File: config.mk
export PLATFORM = asap7
export DESIGN_NAME = cp0_v2
export DESIGN_NICKNAME = d
export VERILOG_FILES = /design/src/rtl/cp0_pkg.sv /design/src/rtl/cp0_timer.sv /design/src/rtl/cp0_v2.sv
export SDC_FILE = /design/constraint.sdc
export NUM_CORES = 1
export LEC_CHECK = 0
export BUFFER_PORTS_ARGS = -buffer_cell BUFx4_ASAP7_75t_R
export CAP_MARGIN = 0
export CORE_ASPECT_RATIO = 1.4
export CORE_MARGIN = 1
export CORE_UTILIZATION = 62
export CORNER = BC
export CTS_CLUSTER_DIAMETER = 15
export DETAILED_ROUTE_END_ITERATION = 16
export HOLD_SLACK_MARGIN = 3.0
export PLACE_DENSITY_LB_ADDON = 0.2
export SLEW_MARGIN = 15
export SYNTH_ARGS = -nofsm -noshare
export SYNTH_HDL_FRONTEND = slang
export SYNTH_HIERARCHICAL = 1
export SYNTH_MINIMUM_KEEP_SIZE = 0
export SYNTH_SLANG_ARGS = --single-unit
File: constraint.sdc
# times in ps, capacitances in fF
create_clock -name clk -period 420 [get_ports clk]
set_input_delay 63 -clock clk [delete_from_list [all_inputs] [get_ports clk]]
set_output_delay 63 -clock clk [all_outputs]
set_load 1 [all_outputs]
File: src/rtl/cp0_pkg.sv
`default_nettype none
// +----------------------------------------------------------------------+
// | cp0_pkg                                                              |
// | Shared register select codes, field positions and packing helpers    |
// | for the CP0 coprocessor.                                             |
// | Rev 1.0                                                              |
// +----------------------------------------------------------------------+
package cp0_pkg;

    localparam logic [4:0] c_sel_count   = 5'd9;
    localparam logic [4:0] c_sel_compare = 5'd11;
    localparam logic [4:0] c_sel_sr      = 5'd12;
    localparam logic [4:0] c_sel_cause   = 5'd13;
    localparam logic [4:0] c_sel_epc     = 5'd14;
    localparam logic [4:0] c_sel_prid    = 5'd15;

    localparam int c_sr_ie_bit     = 0;
    localparam int c_sr_exl_bit    = 1;
    localparam int c_sr_im_lsb     = 8;
    localparam int c_cause_exc_lsb = 2;
    localparam int c_cause_ip_lsb  = 8;
    localparam int c_ip_timer_bit  = 7;

    localparam logic [4:0] c_exc_int = 5'd0;

    function automatic logic [31:0] pack_sr(input logic [7:0] im,
                                            input logic       exl,
                                            input logic       ie);
        return {16'b0, im, 6'b0, exl, ie};
    endfunction

    function automatic logic [31:0] pack_cause(input logic [7:0] ip,
                                               input logic [4:0] exccode);
        return {16'b0, ip, 1'b0, exccode, 2'b00};
    endfunction

endpackage
`default_nettype wire

File: src/rtl/cp0_timer.sv
`default_nettype none
// +----------------------------------------------------------------------+
// | cp0_timer                                                            |
// | Free-running Count register with Compare match and sticky pending.   |
// | Rev 1.0                                                              |
// +----------------------------------------------------------------------+
module cp0_timer #(
    parameter int TIMER_EN = 1
) (
    input  logic        clk,
    input  logic        rst,
    input  logic        wr_count,
    input  logic        wr_compare,
    input  logic [31:0] din,
    output logic [31:0] count,
    output logic [31:0] compare,
    output logic        timer_pend
);

    logic [31:0] r_count;
    logic [31:0] r_compare;
    logic        r_timer_pend;

    always_ff @(posedge clk) begin
        if (rst) begin
            r_count      <= '0;
            r_compare    <= '1;
            r_timer_pend <= 1'b0;
        end else begin
            r_count <= wr_count ? din : r_count + 32'd1;
            if (wr_compare) begin
                r_compare <= din;
            end
            // A Compare write acknowledges the timer even if it matches this cycle.
            if (wr_compare) begin
                r_timer_pend <= 1'b0;
            end else if ((TIMER_EN != 0) && (r_count == r_compare)) begin
                r_timer_pend <= 1'b1;
            end
        end
    end

    assign count      = r_count;
    assign compare    = r_compare;
    assign timer_pend = r_timer_pend;

endmodule
`default_nettype wire

File: src/rtl/cp0_v2.sv
`default_nettype none
// +----------------------------------------------------------------------+
// | cp0_v2                                                               |
// | CP0 coprocessor: SR/Cause/EPC/PrID, interrupt gating, timer.         |
// | Rev 1.0                                                              |
// +----------------------------------------------------------------------+
module cp0_v2
    import cp0_pkg::*;
#(
    parameter int          NUM_HWINT = 6,
    parameter logic [31:0] PRID_VAL  = 32'h2007_4411,
    parameter int          TIMER_EN  = 1
) (
    input  logic                 clk,
    input  logic                 rst,
    input  logic [31:0]          pc,
    input  logic [31:0]          din,
    input  logic [4:0]           sel,
    input  logic                 wen,
    input  logic [NUM_HWINT-1:0] hwint,
    input  logic                 exc_req,
    input  logic [4:0]           exc_code,
    input  logic                 eret,
    output logic                 int_req,
    output logic                 exl,
    output logic [31:0]          epc,
    output logic [31:0]          dout
);

    logic [7:0]  r_im;
    logic [7:0]  r_ip;
    logic        r_ie;
    logic        r_exl;
    logic [4:0]  r_exccode;
    logic [31:0] r_epc;

    logic        w_wr_sr;
    logic        w_wr_epc;
    logic        w_entry;
    logic [7:0]  w_ip_next;
    logic [31:0] w_count;
    logic [31:0] w_compare;
    logic        w_timer_pend;
    logic [1:0]  w_unused;

    assign w_unused = pc[1:0];
    assign w_wr_sr  = wen && (sel == c_sel_sr);
    assign w_wr_epc = wen && (sel == c_sel_epc);

    cp0_timer #(
        .TIMER_EN (TIMER_EN)
    ) u_timer (
        .clk        (clk),
        .rst        (rst),
        .wr_count   (wen && (sel == c_sel_count)),
        .wr_compare (wen && (sel == c_sel_compare)),
        .din        (din),
        .count      (w_count),
        .compare    (w_compare),
        .timer_pend (w_timer_pend)
    );

    // Interrupt request is derived only from registered state.
    assign int_req = (|(r_ip & r_im)) & r_ie & ~r_exl;
    assign w_entry = exc_req | int_req;

    always_comb begin
        w_ip_next                 = '0;
        w_ip_next[NUM_HWINT-1:0]  = hwint;
        w_ip_next[c_ip_timer_bit] = w_timer_pend;
    end

    always_ff @(posedge clk) begin
        if (rst) begin
            r_im      <= '0;
            r_ip      <= '0;
            r_ie      <= 1'b0;
            r_exl     <= 1'b0;
            r_exccode <= '0;
            r_epc     <= '0;
        end else begin
            r_ip <= w_ip_next;
            if (w_wr_sr) begin
                r_im <= din[15:8];
                r_ie <= din[c_sr_ie_bit];
            end
            // Entry dominates both SR writes and eret for the EXL flag.
            if (w_entry) begin
                r_exl <= 1'b1;
            end else if (w_wr_sr) begin
                r_exl <= din[c_sr_exl_bit];
            end else if (eret) begin
                r_exl <= 1'b0;
            end
            if (w_entry) begin
                r_epc <= {pc[31:2], 2'b00};
            end else if (w_wr_epc) begin
                r_epc <= {din[31:2], 2'b00};
            end
            if (w_entry) begin
                r_exccode <= exc_req ? exc_code : c_exc_int;
            end
        end
    end

    always_comb begin
        dout = '0;
        case (sel)
            c_sel_count:   dout = w_count;
            c_sel_compare: dout = w_compare;
            c_sel_sr:      dout = pack_sr(r_im, r_exl, r_ie);
            c_sel_cause:   dout = pack_cause(r_ip, r_exccode);
            c_sel_epc:     dout = r_epc;
            c_sel_prid:    dout = PRID_VAL;
            default:       dout = '0;
        endcase
    end

    assign exl = r_exl;
    assign epc = r_epc;

endmodule
`default_nettype wire

File: asap7_excerpts/config.mk
# Some lines of asap7/config.mk
# The design's config.mk overrides what is set with ?=.
export DONT_USE_CELLS          = *x1p*_ASAP7* *xp*_ASAP7*
export DONT_USE_CELLS          += SDF* ICG*
export MIN_ROUTING_LAYER       ?= M2
export MIN_CLK_ROUTING_LAYER   ?= M4
export MAX_ROUTING_LAYER       ?= M7
File: asap7_excerpts/tech.lef
# Some lines of asap7/lef/asap7_tech_1x_201209.lef
LAYER M2
  TYPE ROUTING ;
  DIRECTION HORIZONTAL ;
  WIDTH 0.018 ;
  PITCH 0.045 0.036 ;
END M2
LAYER M3
  TYPE ROUTING ;
  DIRECTION VERTICAL ;
  PITCH 0.036 ;
  WIDTH 0.018 ;
END M3
LAYER M4
  TYPE ROUTING ;
  DIRECTION HORIZONTAL ;
  PITCH 0.048 ;
  WIDTH 0.024 ;
END M4
LAYER M5
  TYPE ROUTING ;
  DIRECTION VERTICAL ;
  PITCH 0.048 ;
  WIDTH 0.024 ;
END M5
LAYER M6
  TYPE ROUTING ;
  DIRECTION HORIZONTAL ;
  PITCH 0.064 ;
  WIDTH 0.032 ;
END M6
LAYER M7
  TYPE ROUTING ;
  DIRECTION VERTICAL ;
  PITCH 0.064 ;
  WIDTH 0.032 ;
  TYPE ROUTING ;
  DIRECTION VERTICAL ;
END M7
# Some lines of asap7/lef/asap7sc7p5t_28_R_1x_220121a.lef
SITE asap7sc7p5t
  CLASS CORE ;
  SIZE 0.054 BY 0.270 ;
END asap7sc7p5t
File: asap7_excerpts/setRC.tcl
# Some lines of asap7/setRC.tcl
# kohm/um and fF/um, for estimates until the routed wires are extracted.
set_layer_rc -layer M2 -resistance 4.62311E-02 -capacitance 1.84542E-01
set_layer_rc -layer M3 -resistance 3.63251E-02 -capacitance 1.53955E-01
set_layer_rc -layer M4 -resistance 2.03083E-02 -capacitance 1.89434E-01
set_layer_rc -layer M5 -resistance 1.93005E-02 -capacitance 1.71593E-01
set_layer_rc -layer M6 -resistance 1.18619E-02 -capacitance 1.76146E-01
set_layer_rc -layer M7 -resistance 1.25311E-02 -capacitance 1.47030E-01
set_wire_rc -signal -resistance 3.23151E-02 -capacitance 1.73323E-01
set_wire_rc -clock -resistance 5.13971E-02 -capacitance 1.44549E-01
File: asap7_excerpts/cells.lib
/* Excerpt of the cell library that the flow read, with its values unchanged. It holds, for a
   selection of cell families, the type with the most total area after synthesis of run 1. Some
   cells of the worst setup path after synthesis of run 1 are included. Delay tables are given for
   some arcs of that path, cut to the rows and columns near its slews and loads. Where several
   tables fit an arc's edges, the slowest sets its delay; tables that set no delay on this path are
   left out. Units and nominal conditions, the same in each file, are given once. Other cells,
   attributes and tables are omitted. */
/* asap7/lib/NLDM/asap7sc7p5t_AO_RVT_FF_nldm_211120.lib.gz */
library (asap7sc7p5t_AO_RVT_FF_nldm_211120) {
  delay_model : table_lookup;
  capacitive_load_unit (1,ff);
  leakage_power_unit : "1pW";
  time_unit : "1ps";
  voltage_unit : "1V";
  input_threshold_pct_fall : 50;
  input_threshold_pct_rise : 50;
  nom_temperature : 0;
  nom_voltage : 0.77;
  output_threshold_pct_fall : 50;
  output_threshold_pct_rise : 50;
  slew_lower_threshold_pct_fall : 10;
  slew_lower_threshold_pct_rise : 10;
  slew_upper_threshold_pct_fall : 90;
  slew_upper_threshold_pct_rise : 90;
  operating_conditions (PVT_0P77V_0C) {
    process : 1;
    temperature : 0;
    voltage : 0.77;
  }
  lu_table_template (delay_template_7x7_x1) {
    variable_1 : input_net_transition;
    variable_2 : total_output_net_capacitance;
  }
  cell (AO21x1_ASAP7_75t_R) {
    area : 0.08748;
    leakage_power () {
      value : 82.0151;
    }
    pin (Y) {
      direction : output;
      function : "(A1 * A2) + (B)";
    }
    pin (A1) {
      direction : input;
      capacitance : 0.620008;
    }
    pin (A2) {
      direction : input;
      capacitance : 0.634173;
    }
    pin (B) {
      direction : input;
      capacitance : 0.634463;
    }
  }
  cell (AO221x1_ASAP7_75t_R) {
    area : 0.1458;
    pin (Y) {
      direction : output;
      function : "(A1 * A2) + (B1 * B2) + (C)";
      timing () {
        related_pin : "A2";
        timing_sense : positive_unate;
        timing_type : combinational;
        when : "(A1 * !B1 * !B2 * !C)";
        cell_rise (delay_template_7x7_x1) {
          index_1 ("5, 10");
          index_2 ("0.72, 1.44");
          values ( \
            "19.7361, 22.3034", \
            "20.6938, 23.2567" \
          );
        }
      }
    }
    pin (A1) {
      direction : input;
      capacitance : 0.524398;
    }
    pin (A2) {
      direction : input;
      capacitance : 0.490212;
    }
    pin (B1) {
      direction : input;
      capacitance : 0.570435;
    }
    pin (B2) {
      direction : input;
      capacitance : 0.537586;
    }
    pin (C) {
      direction : input;
      capacitance : 0.534412;
    }
  }
}
/* asap7/lib/NLDM/asap7sc7p5t_INVBUF_RVT_FF_nldm_220122.lib.gz */
library (asap7sc7p5t_INVBUF_RVT_FF_nldm_211120) {
  lu_table_template (delay_template_7x7_x1) {
    variable_1 : input_net_transition;
    variable_2 : total_output_net_capacitance;
  }
  cell (BUFx2_ASAP7_75t_R) {
    area : 0.0729;
    pin (Y) {
      direction : output;
      function : "A";
      timing () {
        related_pin : "A";
        timing_sense : positive_unate;
        timing_type : combinational;
        cell_rise (delay_template_7x7_x1) {
          index_1 ("5, 10, 20, 40, 80");
          index_2 ("2.88, 5.76, 11.52");
          values ( \
            "15.1458, 19.2469, 27.0069", \
            "16.6819, 20.7855, 28.5441", \
            "19.4002, 23.4934, 31.2509", \
            "23.184, 27.2907, 35.1222", \
            "28.1015, 32.3042, 40.0777" \
          );
        }
      }
    }
    pin (A) {
      direction : input;
      capacitance : 0.577042;
    }
  }
  cell (BUFx3_ASAP7_75t_R) {
    area : 0.08748;
    pin (Y) {
      direction : output;
      function : "A";
      timing () {
        related_pin : "A";
        timing_sense : positive_unate;
        timing_type : combinational;
        cell_rise (delay_template_7x7_x1) {
          index_1 ("5, 10, 20");
          index_2 ("5.76, 11.52, 23.04");
          values ( \
            "16.1685, 21.4832, 31.7658", \
            "17.6644, 22.9715, 33.2555", \
            "20.3944, 25.6585, 35.9459" \
          );
        }
      }
    }
    pin (A) {
      direction : input;
      capacitance : 0.693513;
    }
  }
  cell (BUFx6f_ASAP7_75t_R) {
    area : 0.1458;
    pin (Y) {
      direction : output;
      function : "A";
      timing () {
        related_pin : "A";
        timing_sense : positive_unate;
        timing_type : combinational;
        cell_rise (delay_template_7x7_x1) {
          index_1 ("5, 10, 20, 40");
          index_2 ("5.76, 11.52, 23.04");
          values ( \
            "12.8783, 15.8158, 21.211", \
            "14.4453, 17.3573, 22.7503", \
            "17.0001, 19.9247, 25.3504", \
            "20.5212, 23.5191, 28.9429" \
          );
        }
      }
    }
    pin (A) {
      direction : input;
      capacitance : 1.33316;
    }
  }
  cell (INVx1_ASAP7_75t_R) {
    area : 0.04374;
    leakage_power () {
      value : 32.6162;
    }
    pin (Y) {
      direction : output;
      function : "!A";
    }
    pin (A) {
      direction : input;
      capacitance : 0.683716;
    }
  }
}
/* asap7/lib/NLDM/asap7sc7p5t_OA_RVT_FF_nldm_211120.lib.gz */
library (asap7sc7p5t_OA_RVT_FF_nldm_211120) {
  cell (OA31x2_ASAP7_75t_R) {
    area : 0.2187;
    leakage_power () {
      value : 137.086;
    }
    pin (Y) {
      direction : output;
      function : "(A1 * B1) + (A2 * B1) + (A3 * B1)";
    }
    pin (A1) {
      direction : input;
      capacitance : 0.976859;
    }
    pin (A2) {
      direction : input;
      capacitance : 0.981166;
    }
    pin (A3) {
      direction : input;
      capacitance : 1.15869;
    }
    pin (B1) {
      direction : input;
      capacitance : 0.556164;
    }
  }
}
/* asap7/lib/NLDM/asap7sc7p5t_SIMPLE_RVT_FF_nldm_211120.lib.gz */
library (asap7sc7p5t_SIMPLE_RVT_FF_nldm_250407) {
  lu_table_template (delay_template_7x7) {
    variable_1 : input_net_transition;
    variable_2 : total_output_net_capacitance;
  }
  cell (AND2x2_ASAP7_75t_R) {
    area : 0.08748;
    cell_leakage_power : 91.3895;
    leakage_power () {
      value : 91.3895;
    }
    pin (Y) {
      direction : output;
      function : "(A * B)";
      timing () {
        related_pin : "B";
        timing_sense : positive_unate;
        timing_type : combinational;
        cell_rise (delay_template_7x7) {
          index_1 ("10, 20, 40");
          index_2 ("1.44, 2.88, 5.76");
          values ( \
            "16.0074, 18.5079, 22.8394", \
            "18.674, 21.1732, 25.5252", \
            "22.2, 24.7497, 29.1523" \
          );
        }
      }
    }
    pin (A) {
      direction : input;
      capacitance : 0.565527;
    }
    pin (B) {
      direction : input;
      capacitance : 0.577011;
    }
  }
  cell (AND5x1_ASAP7_75t_R) {
    area : 0.11664;
    pin (Y) {
      direction : output;
      function : "(A * B * C * D * E)";
      timing () {
        related_pin : "A";
        timing_sense : positive_unate;
        timing_type : combinational;
        cell_rise (delay_template_7x7) {
          index_1 ("10, 20");
          index_2 ("5.76, 11.52, 23.04");
          values ( \
            "39.8409, 55.7626, 86.2516", \
            "42.3615, 58.2987, 88.7789" \
          );
        }
      }
    }
    pin (A) {
      direction : input;
      capacitance : 0.565781;
    }
    pin (B) {
      direction : input;
      capacitance : 0.521039;
    }
    pin (C) {
      direction : input;
      capacitance : 0.519626;
    }
    pin (D) {
      direction : input;
      capacitance : 0.519304;
    }
    pin (E) {
      direction : input;
      capacitance : 0.560405;
    }
  }
}
/* asap7/lib/NLDM/asap7sc7p5t_SEQ_RVT_FF_nldm_220123.lib */
library (asap7sc7p5t_SEQ_RVT_FF_nldm_220123) {
  cell (DFFHQNx1_ASAP7_75t_R) {
    area : 0.2916;
    leakage_power () {
      value : 150.698;
    }
    pin (QN) {
      direction : output;
      function : "IQN";
    }
    pin (CLK) {
      direction : input;
      capacitance : 0.52201;
    }
    pin (D) {
      direction : input;
      capacitance : 0.62135;
    }
    ff (IQN,IQNN) {
      clocked_on : "CLK";
      next_state : "!D";
    }
  }
}
# --- Yosys cells after proc, flatten, opt, wreduce, memory -nomap -nowiden ---
# Cells that the tools add are included.
totals:
  ff_bits: 118
  input_bits: 85
  output_inout_bits: 66
  elab_cells: 39
op_classes:
  n_addsub: 1
  n_eq_ne: 7
  muxes: 8
  n_bitwise: 5
  reduce_logical: 8
ops:
  columns: ["op", "n"]
  rows:
  - ["case mux 32 bit (6 select lines)", 1]
  - ["2-to-1 mux 32 bit", 3]
  - ["adder 32 x 1 -> 32 bit, second input constant", 1]
  - ["== test 32 bit", 1]
  - ["== test 5 x 4 -> 1 bit, second input constant", 6]
  - ["AND 8 bit", 1]
  - ["OR reduction 8 bit", 1]
  - ["2-to-1 mux 5 bit", 1]
  - ["logical AND 1 bit", 4]
  - ["2-to-1 mux 1 bit", 3]
  - ["nonzero test 3 bit", 1]
  - ["AND 1 bit", 2]
  - ["nonzero test 2 bit", 1]
  - ["OR reduction 2 bit", 1]
  - ["NOT 1 bit", 1]
  - ["OR 1 bit", 1]

# --- Logic depth before layout (Yosys ltp) ---
# Gate-level depths: netlist of run 1.
depth:
  ltp_word: 6
  mapped_depth: 10
  depth_no_buf: 7

# --- Cells and area by module ---
# Netlist of run 1, hierarchy kept.
modules_own_cells:
  columns: ["module", "n_inst", "cells_each", "area_per_inst_um2", "seq_area_each_um2"]
  rows:
  - ["cp0_v2", 1, 410, 54.646, 15.163]
  - ["cp0_timer", 1, 455, 54.281, 18.954]

# --- Worst setup path before layout of run 1 ---
# Ideal clock, no wire load.
synth_path:
  kind: "input to register"
  start: "input port sel[0]"
  end: "register u_timer.r_count[27], in the netlist u_timer/count[27]"
  setup_ps: 15.4
  t_arrival_ps: 249.8
  required_ps: 404.6
  setup_slack_ps: 154.9
  path_stages: 9
  path_cell_list: "BUFx6f AND5x1 BUFx6f BUFx3 AND2x2 BUFx2 BUFx2 AND2x2 AO221x1"
synth_via:
  elab_chain_len: 3
synth_rtl:
  columns: ["element", "line_no", "source"]
  rows:
  - ["from (decl)", "cp0_v2.sv:18", "input logic [4:0] sel,"]
  - ["== test 5 x 4 -> 1 bit", "cp0_v2.sv:55", ".wr_count (wen && (sel == c_sel_count)),"]
  - ["logical AND 1 bit", "cp0_v2.sv:55", null]
  - ["2-to-1 mux 32 bit", "cp0_timer.sv:30", "r_count <= wr_count ? din : r_count + 32'd1;"]
  - ["to (signal assigned)", "cp0_timer.sv:30", null]
  - ["to (decl)", "cp0_timer.sv:20", "logic [31:0] r_count;"]
# No other way between the ends.
# A chain may end at the register's enable or synchronous reset.

# --- Final worst setup path of run 1 ---
layout_path:
  start: "input port sel[1]"
  end: "output port dout[9]"
layout_via:
  elab_chain_len: 2
  word_cells_on_any_way: 7
layout_rtl:
  columns: ["element", "line_no", "source"]
  rows:
  - ["== test 5 x 4 -> 1 bit", "cp0_v2.sv:108", "case (sel)"]
  - ["case mux 32 bit (6 select lines) (*)", "cp0_v2.sv:108", null]
  - ["to (decl)", "cp0_v2.sv:27", "output logic [31:0] dout"]
# Mark *: on every way between the ends. The rest lies on a longest branch, timed or not.

# --- Use of the excerpt's cells after synthesis of run 1 ---
synth_cell_usage:
  columns: ["cell", "n", "total_area_um2"]
  rows:
  - ["DFFHQNx1", 117, 34.117]
  - ["OA31x2", 46, 10.060]
  - ["AND2x2", 77, 6.736]
  - ["INVx1", 145, 6.342]
  - ["AO21x1", 57, 4.986]
  - ["BUFx2", 50, 3.645]
  - ["AO221x1", 16, 2.333]
  - ["BUFx6f", 8, 1.166]
  - ["BUFx3", 8, 0.700]
  - ["AND5x1", 5, 0.583]
  - ["other types (30)", 336, 38.258]
  - ["all cells", 865, 108.927]

# --- Cell delays on the worst setup path before layout of run 1 ---
# Ideal clock, no wire load.
synth_path_start:
  kind: "input to register"
  port_arrival_ps: 63.0
synth_arcs:
  columns: ["cell", "pins", "edge_in_out", "input_transition_ps", "output_load_fF", "arc_delay_ps", "out_arrival_ps"]
  rows:
  - ["BUFx6f", "A->Y", "rise->rise", 0.0, 6.67, 11.8, 74.8]
  - ["AND5x1", "A->Y", "rise->rise", 10.0, 4.31, 35.8, 110.6]
  - ["BUFx6f", "A->Y", "rise->rise", 32.8, 5.99, 19.4, 130.0]
  - ["BUFx3", "A->Y", "rise->rise", 10.1, 6.04, 18.0, 148.0]
  - ["AND2x2", "B->Y", "rise->rise", 15.2, 2.31, 18.9, 166.9]
  - ["BUFx2", "A->Y", "rise->rise", 11.2, 5.89, 21.3, 188.2]
  - ["BUFx2", "A->Y", "rise->rise", 20.4, 6.53, 24.6, 212.8]
  - ["AND2x2", "B->Y", "rise->rise", 22.4, 0.49, 17.4, 230.2]
  - ["AO221x1", "A2->Y", "rise->rise", 6.0, 0.62, 19.6, 249.8]
synth_path_end:
  t_arrival_ps: 249.8
  required_ps: 404.6
  setup_slack_ps: 154.9

==> results of run 1 <==
==> through the flow <==
step	util	cell area, sq um	hold WS (ps)	std cells	worst slack [ps]
CTS	0.7499	128.4	16.72	1098	118.8
finish	0.7499	128.4	18.05	1098	115.7
global placement	0.7141	122.3	40.45	1066	94.33
detailed placement	0.7141	122.3	41.07	1066	92.60
floorplan	-	109.0	39.03	866	154.9
global route	0.7499	128.4	14.25	1098	112.0
==> power breakdown <==
group | switching (mW) | leakage (nW) | internal [mW] | total (mW)
registers | 0.00916 | 17.8 | 0.438 | 0.448
clock network | 0.185 | 5.75 | 0.396 | 0.580
logic | 0.0700 | 63.7 | 0.0870 | 0.157
==> worst max path at each step <==
| stage | startpoint | to | depth (start not counted) |
|---|---|---|---|
| 2_1_floorplan | sel[0] | u_timer/count[27] | 9 |
| 3_3_place_gp | sel[1] | u_timer/count[16] | 8 |
| 3_5_place_dp | sel[1] | u_timer/count[16] | 8 |
| 4_1_cts | sel[1] | dout[9] | 7 |
| 5_1_grt | sel[1] | dout[8] | 7 |
| 6_report | sel[1] | dout[9] | 7 |
==> synth_stat cells (all sizes together) (9+ instances only) <==
master and number:
AND2 78, NAND2 55, OR2 39, DFFHQN 117
BUF 67, AND3 19, OA21 10, AO222 26
OAI21 16, AO22 9, AO32 13, INV 147
XOR2 25, OA31 46, AO21 57, OA211 14
OR3 27, AO221 21, OR4 29
==> state kept, by name, summed over array words and instances (netlist names) <==
name and count:
r_ie 1, u_timer/compare 32, epc 30, r_ip 7, r_im 8, r_exccode 5
u_timer/timer_pend 1, u_timer/count 32, exl 1
==> metal layers <==
| metal | up-vias | GRT usage | wire, microns |
|---|---|---|---|
| M3 | 582 | 0.3033 | 1395 |
| M5 | 0 | 0.03661 | 77 |
| M7 | - | 0 | 0 |
| M4 | 85 | 0.03775 | 273 |
| M2 | 4570 | 0.2864 | 921 |
| M1 | 3214 | - | - |
| M6 | 0 | 0 | 0 |
==> worst max-delay path, cell delays in order <==
cell and delay (ps):
BUFx4 23, INVx1 14, AND5x1 31, BUFx3 36
AO222x2 32, AO221x1 16, BUFx4 19
==> kinds of logic (layout without fill, tap and decap cells) <==
kind of cell / Yosys count / count (layout) / share of synthesized area
xor+xnor: 32 / 32 / 0.04712
other cells: 1 / 2 / 0.0004016
simple gates: 275 / 275 / 0.2341
compound gates: 226 / 226 / 0.2942
flops: 117 / 117 / 0.3132
buf+inv: 214 / 332 / 0.1110
==> placed cells by master, fill, tap and decap left out, types with 4 or more instances in the layout <==
master / n
AO22x1: 9
AO21x1: 57
XOR2x2: 25
AO221x2: 5
BUFx4f: 4
OA31x2: 46
OAI21x1: 16
AO222x2: 26
OA211x2: 14
AO221x1: 16
AO32x1: 13
OR5x1: 7
INVx1: 144
AND5x1: 5
BUFx3: 6
AND3x1: 19
OR4x1: 29
DFFHQNx1: 117
BUFx12: 7
OR3x1: 26
NAND2x1: 55
NOR2x1: 6
XNOR2x2: 7
OA21x2: 10
OR2x2: 39
BUFx10: 16
OAI22x1: 5
AND2x2: 77
AND4x1: 6
BUFx4: 147
==> area by class of cell <==
class | instances | area (sq um) | share of cell area
tie cells | 2 | 0.08748 | 0.0006814
multi-input cells | 533 | 62.68 | 0.4882
inverters | 147 | 6.474 | 0.05043
flip-flops and latches | 117 | 34.12 | 0.2658
clock buffers | 30 | 5.978 | 0.04656
well taps | 114 | 3.324 | 0.02589
clock inverters | 2 | 0.1458 | 0.001136
repair buffers | 153 | 15.57 | 0.1213
==> impl_metrics.ini, run 1 <==
[global_routing]
global_route_wire_length_before_repair_microns = 4092
first_global_vias = 7919
gr-total-overflow = 0
grt_max_degree = 68
grtUsageTotal = 0.1375

[critical_path]
worstPathArrival_ps = 241
reg2reg_setup_slack_ps = 166
worstPathRequired_ps = 357
regToRegStartpoint = u_timer/count[0]
setup.worst_path.start_class = input pin
worst-r2r-cell-count = 5
criticalPathCategory = in2out
crit_path_max_fanout = 32
r2r_end = u_timer/count[29]
timing.critical_path.to_type = primary output

[synth]
synthDistinctLibCells = 40
synthDominantAreaCellType = DFFHQNx1
syn_inst = 865
async_flop_share = 0
netlist_top_cells_area = DFFHQNx1, OA31x2, AND2x2
avgSynthCellArea_sq_um = 0.1259
cell_area_after_technology_mapping_sq_um = 108.9
synth_warnings = 33
dominantRegCellSynth = DFFHQNx1
synth_seq_area_share = 0.3132
synthDominantCellAreaShare = 0.3132
postSynthRegisterBits = 117

[clock_tree]
cts.clk_slew.worst_paths_ps = 11
cts.root.buffer_cell = BUFx4
cts_buffers = 17
holdBufCountCts = 0
cts_repair_resize_count = 0
clock_sinks = 117
htreeDepth = 4
clockBufferDepth = 2
cts_tree = done
clock_latency_ps = 62
cts_post_setup_buffers_inserted = 0

[sta]
slew_violations = 0
max_frequency_ghz = 3.286
rsz0062_at_grt = no
finalCriticalPeriod_ps = 304.3
timing.final.hold_violations = 0
worst_slew_pin_slew_ps = 217.0
fin_skew_ps = 3.601
setup_viol_count_final = 0
final_min_period_over_clock_period = 0.7246
worst_slew_margin_rel = 0.3219
fin_tns_setup_ps = 0

[run]
max_cap_viol_count = 0

[detailed_routing]
drtAntennaViolNets = 0
vias = 8451
drc = 0
dr.pass1.iters = 4
drt_first_iter_violations = 190
viasPerCell = 7.697
detail_route.wirelength_microns = 2667
detail_route.wl_per_cell_microns = 2.429

[floorplan]
initial_utilization = 0.6363
io_pins = 151
die_x_microns = 13.20
core_region_area_sq_um = 171.2
fp-row-count = 57
die_outline_height_microns = 17.68
die_area_sq_um = 233.5

[placement]
numPortBuffers = 146
detailed_place_hpwl_microns = 1918
gp_congestion = 0.5895

[pwr]
leakage_nw = 87.32
power_per_cell_area_nw_per_um2 = 9231
total_power_mw = 1.185
peakVddDrop_uv = 5626

[min_path]
timing.hold.worst_path_depth = 3
critical_hold_path_startpoint = exc_code[3]
timing.hold.worst.class = in2reg
min_to = r_exccode[3]

[status]
run_status = complete, no violations

[final_layout]
final_stage_net_count = 1056
insertedDiodeCount = 0
syn2layout_area_growth_pct = 17.86
fillers = 895
share_of_cells_above_drive_strength_1 = 0.4533
Note: power is estimated with default switching activity, not from simulation.
==> run 2, diff against run 1 <==
CORE_UTILIZATION = 52   (was 62)
clock period = 250 ps   (was 420 ps; I/O delays follow)
==> impl_metrics.ini, run 2 (synthesized netlist as in run 1, its figures left out) <==
[pwr]
internal_pwr_total_mw = 1.492
switching_share = 0.2476
leakage_nw = 94.32
combinationalPowerShare = 0.147
total_power_mw = 1.983
clkPwrFrac = 0.475
power_per_cell_area_nw_per_um2 = 14590
power.switching_uw = 490.9
peakVddDrop_uv = 5119
power.sequential.fraction = 0.378

[clock_tree]
clockBufferDepth = 2
htreeDepth = 4
cts.root.buffer_cell = BUFx4
cts_tree = done
cts.clk_slew.worst_paths_ps = 12
clock_latency_ps = 63
cts_buffers = 17
clock_sinks = 117

[final_layout]
fillers = 1114
mostFrequentLayoutCell = BUFx4
insertedDiodeCount = 0
final_stage_net_count = 1142
ff_latch_area_sq_um = 34.13
finalInstanceArea_sq_um = 135.9
share_of_cells_above_drive_strength_1 = 0.4981
most-common-layout-cells = BUFx4, INVx1, DFFHQNx1
postLayoutCoreUtil = 0.6547
multi_input_comb_area_sq_um = 62.68
syn2layout_area_growth_pct = 24.76

[critical_path]
cpMaxStageDelayCell = DFFHQNx1
criticalPathCategory = reg2out
timing.critical_path.to_type = primary output
crit_path_max_fanout = 6
cp_cell_sequence = BUFx3 > INVx1 > AO222x2 > AO221x1 > BUFx4
cp_num_cells = 5
setup.worst_path.start_class = flip-flop
critical_path.n_buffers_inverters = 3
worst-r2r-cell-count = 5
path_delay_family = compound AO/OA/AOI/OAI gates
worstPathRequired_ps = 213
worstPathArrival_ps = 203
cpPeakStageDelay_ps = 40

[min_path]
timing.hold.worst_path_depth = 4
timing.hold.worst.class = in2reg

[detailed_routing]
drtAntennaViolNets = 0
detail_route.wirelength_microns = 2826
detail_route.wl_per_cell_microns = 2.363
viasPerCell = 7.339
drc = 0
vias = 8777
dr.pass1.iters = 4
drt_first_iter_violations = 216

[sta]
hold_slack_ps = 5.727
worst_slew_pin_slew_ps = 78.08
rsz0062_at_grt = no
finalCriticalPeriod_ps = 240.5
fin_skew_ps = 5.596
setup_viol_count_final = 0
timing.final.hold_violations = 0
worst_slew_margin_rel = 0.7560
slew_violations = 0
final_min_period_over_clock_period = 0.9621
max_frequency_ghz = 4.157
fin_tns_setup_ps = 0

[floorplan]
die_x_microns = 14.23
die_area_sq_um = 272.2
fp-row-count = 63
initial_utilization = 0.5247
die_outline_height_microns = 19.13
core_region_area_sq_um = 207.6
io_pins = 151

[global_routing]
grtUsageTotal = 0.1273
gr-total-overflow = 0
first_global_vias = 8129
grt_max_degree = 27
global_route_wire_length_before_repair_microns = 4247

[placement]
placed_cell_area_sq_um = 126.3
gp_congestion = 0.5804
numPortBuffers = 146
detailed_place_hpwl_microns = 2092

[status]
run_status = complete, no violations

[run]
max_cap_viol_count = 0
## run 2: path summary, 6_finish.rpt
kind                      startpoint  slack (ps)                  to
setup / recovery   u_timer/count[15]           9            dout[15]
hold / removal           exc_code[1]           6        r_exccode[1]
hold reg to reg   u_timer/timer_pend          42  u_timer/timer_pend
setup reg to reg    u_timer/count[4]          23   u_timer/count[29]
## run 2: worst min-delay path, delay by kind of cell
kind	cells	cell delay, ps
AO/OA/AOI/OAI	1	6
buffers and inverters	2	27
AND/OR/NAND/NOR	1	7
## run 2: layout make-up
type	count	area share
Clock buffer	22	0.03637
Clock inverter	10	0.008475
Inverter	147	0.04763
Multi-Input combinational cell	533	0.4612
Sequential cell	117	0.2512
Tap cell	126	0.02704
Tie cell	2	0.0006437
Timing Repair Buffer	239	0.1675
## run 2: routing by layer
metal	wire (microns)	GRT usage
M7	0	0
M6	0	0
M3	1492	0.2791
M4	291	0.03599
M2	960	0.2663
M5	81	0.03370
## run 2: power groups by stage
stage                     clock network, mW  logic, mW  registers (mW)
after detailed placement                  0      0.274           0.770
after global placement                    0      0.273           0.770
final                                 0.942      0.292           0.749
after global routing                  0.969      0.302           0.749
after CTS                             0.946      0.289           0.749
after floorplan                           0      0.166           0.770
## run 2: timing repair
| action | in CTS | in global routing |
|---|---|---|
| resized for setup | 0 | 1 |
| hold endpoints to repair | 36 | 5 |
| setup buffers | 0 | 1 |
| endpoints found under the setup margin | 0 | 2 |
| hold buffers | 41 | 6 |
## run 2: per-stage QoR
stage | instances | setup slack [ps]
after global routing | 1196 | 2.982
after CTS | 1189 | 3.035
after floorplan | 866 | 10.36
after detailed placement | 1116 | 16.68
final | 1196 | 9.467
after global placement | 1116 | 17.33
==> run 3, diff against run 2 <==
MAX_ROUTING_LAYER = M5   (was not set)
==> impl_metrics.ini, run 3 (synthesized netlist as in run 1, its figures left out) <==
[status]
run_status = complete, no violations

[detailed_routing]
detail_route.wirelength.m2_microns = 1031
drc = 0
vias = 8711
drt_first_iter_violations = 216
dr_wl_m3_microns = 1465
viasPerCell = 7.271
detail_route.wl_per_cell_microns = 2.345
detail_route.wirelength_microns = 2809
wl_m4_microns = 238
dr.pass1.iters = 4
drtAntennaViolNets = 0

[global_routing]
grt_use_m2 = 0.2740
first_global_vias = 8148
grt.m4_usage = 0.02927
grtUsageTotal = 0.1645
busiest_layer = M3
gr-total-overflow = 0
global_route_wire_length_before_repair_microns = 4259
grt_max_degree = 49
grt_m3_use = 0.2762

[final_layout]
syn2layout_area_growth_pct = 24.09
mostFrequentLayoutCell = BUFx4
multi_input_comb_area_sq_um = 62.68
most-common-layout-cells = BUFx4, INVx1, DFFHQNx1
final_stage_net_count = 1144
ff_latch_area_sq_um = 34.12
insertedDiodeCount = 0
share_of_cells_above_drive_strength_1 = 0.4981
fillers = 1121

[sta]
final_min_period_over_clock_period = 0.9748
worst_slew_margin_rel = 0.7196
rsz0062_at_grt = no
timing.final.hold_violations = 0
worst_slew_pin_slew_ps = 89.73
finalCriticalPeriod_ps = 243.7
slew_violations = 0
fin_tns_setup_ps = 0
setup_viol_count_final = 0
max_frequency_ghz = 4.103
fin_skew_ps = 4.022

[pwr]
power_per_cell_area_nw_per_um2 = 13940
total_power_mw = 1.884
leakage_nw = 93.60
peakVddDrop_uv = 5031

[clock_tree]
cts.clk_slew.worst_paths_ps = 12
clock_sinks = 117
htreeDepth = 4
clockBufferDepth = 2
cts_tree = done
cts.root.buffer_cell = BUFx4
cts_buffers = 17
cts_repair_resize_count = 0
clock_latency_ps = 63

[floorplan]
die_outline_height_microns = 19.13
core_region_area_sq_um = 207.6
die_x_microns = 14.23
die_area_sq_um = 272.2
fp-row-count = 63
io_pins = 151
initial_utilization = 0.5247

[critical_path]
worst_setup_path_startpoint = u_timer/count[11]
setup.worst_path.start_class = flip-flop
r2r_end = u_timer/count[21]
worst-r2r-cell-count = 7
timing.critical_path.to_type = primary output
worstPathArrival_ps = 206
worstPathRequired_ps = 213
regToRegStartpoint = u_timer/count[4]
path_delay_family = compound AO/OA/AOI/OAI gates
critical_path.n_buffers_inverters = 2
crit_path_end = dout[11]
cp_cell_sequence = INVx1 > AO222x2 > AO221x1 > BUFx4
reg2reg_setup_slack_ps = 13
cp_num_cells = 4
cpPeakStageDelay_ps = 53
cpMaxStageDelayCell = DFFHQNx1
criticalPathCategory = reg2out
crit_path_max_fanout = 6

[min_path]
critical_hold_path_startpoint = rst
timing.hold.worst.class = in2reg

[placement]
gp_congestion = 0.6421
detailed_place_hpwl_microns = 2096
numPortBuffers = 146

[run]
max_cap_viol_count = 0
==> run 3: metrics by stage <==
stage | area [sq um] | worst slack (ps) | hold slack (ps) | instances | utilization
2_1_floorplan | 109.0 | 10.36 | 38.95 | 866 | -
6_report | 135.2 | 6.298 | 6.103 | 1198 | 0.6511
3_3_place_gp | 126.2 | 16.67 | 40.45 | 1115 | 0.6082
4_1_cts | 135.0 | 5.474 | 3.020 | 1195 | 0.6501
3_5_place_dp | 126.2 | 15.22 | 40.37 | 1115 | 0.6082
5_1_grt | 135.2 | 0.2501 | 4.011 | 1198 | 0.6511
==> run 3: timing repair <==
action | 4_1_cts | 5_1_grt
hold buffers | 48 | 3
setup buffers | 0 | 0
endpoints found under the hold margin | 32 | 3
==> run 3: area by class of cell <==
class	instances	area share
repair buffers	241	0.1697
inverters	147	0.04789
flip-flops and latches	117	0.2524
clock buffers	19	0.02988
clock inverters	13	0.008629
tie cells	2	0.0006472
well taps	126	0.02718
multi-input cells	533	0.4637
==> run 3: worst min-delay path by stage <==
stage / end / slack, ps / depth (start not counted)
2_1_floorplan: r_exccode[0] / 39 / 2
3_3_place_gp: u_timer/timer_pend / 40 / 1
3_5_place_dp: u_timer/timer_pend / 40 / 1
4_1_cts: r_im[1] / 3 / 2
5_1_grt: u_timer/count[19] / 4 / 2
6_report: u_timer/count[19] / 6 / 2
==> run 3: power breakdown <==
| part | internal, mW | switching, mW | leakage [nW] | total, mW |
|---|---|---|---|---|
| clock network | 0.491 | 0.352 | 4.77 | 0.843 |
| logic | 0.165 | 0.127 | 71.0 | 0.292 |
| registers | 0.736 | 0.0131 | 17.8 | 0.749 |
| total | 1.39 | 0.492 | 93.6 | 1.88 |
==> run 3: worst register-to-register path, delay by kind of cell, from the launching register on <==
kind                   cells  stage delay (ps)
and+or+nand+nor            2               94
DFF                        1               46
AOI/OAI and AO/OA          3               43
buffers and inverters      2               45
==> run 3: metal layers <==
metal  part of all wire  vias to the layer above
M7                    0                        -
M6                    0                        0
M5                0.026                        0
M4                0.085                       75
M3                 0.52                      519
M2                 0.37                     4727
M1                    -                     3390
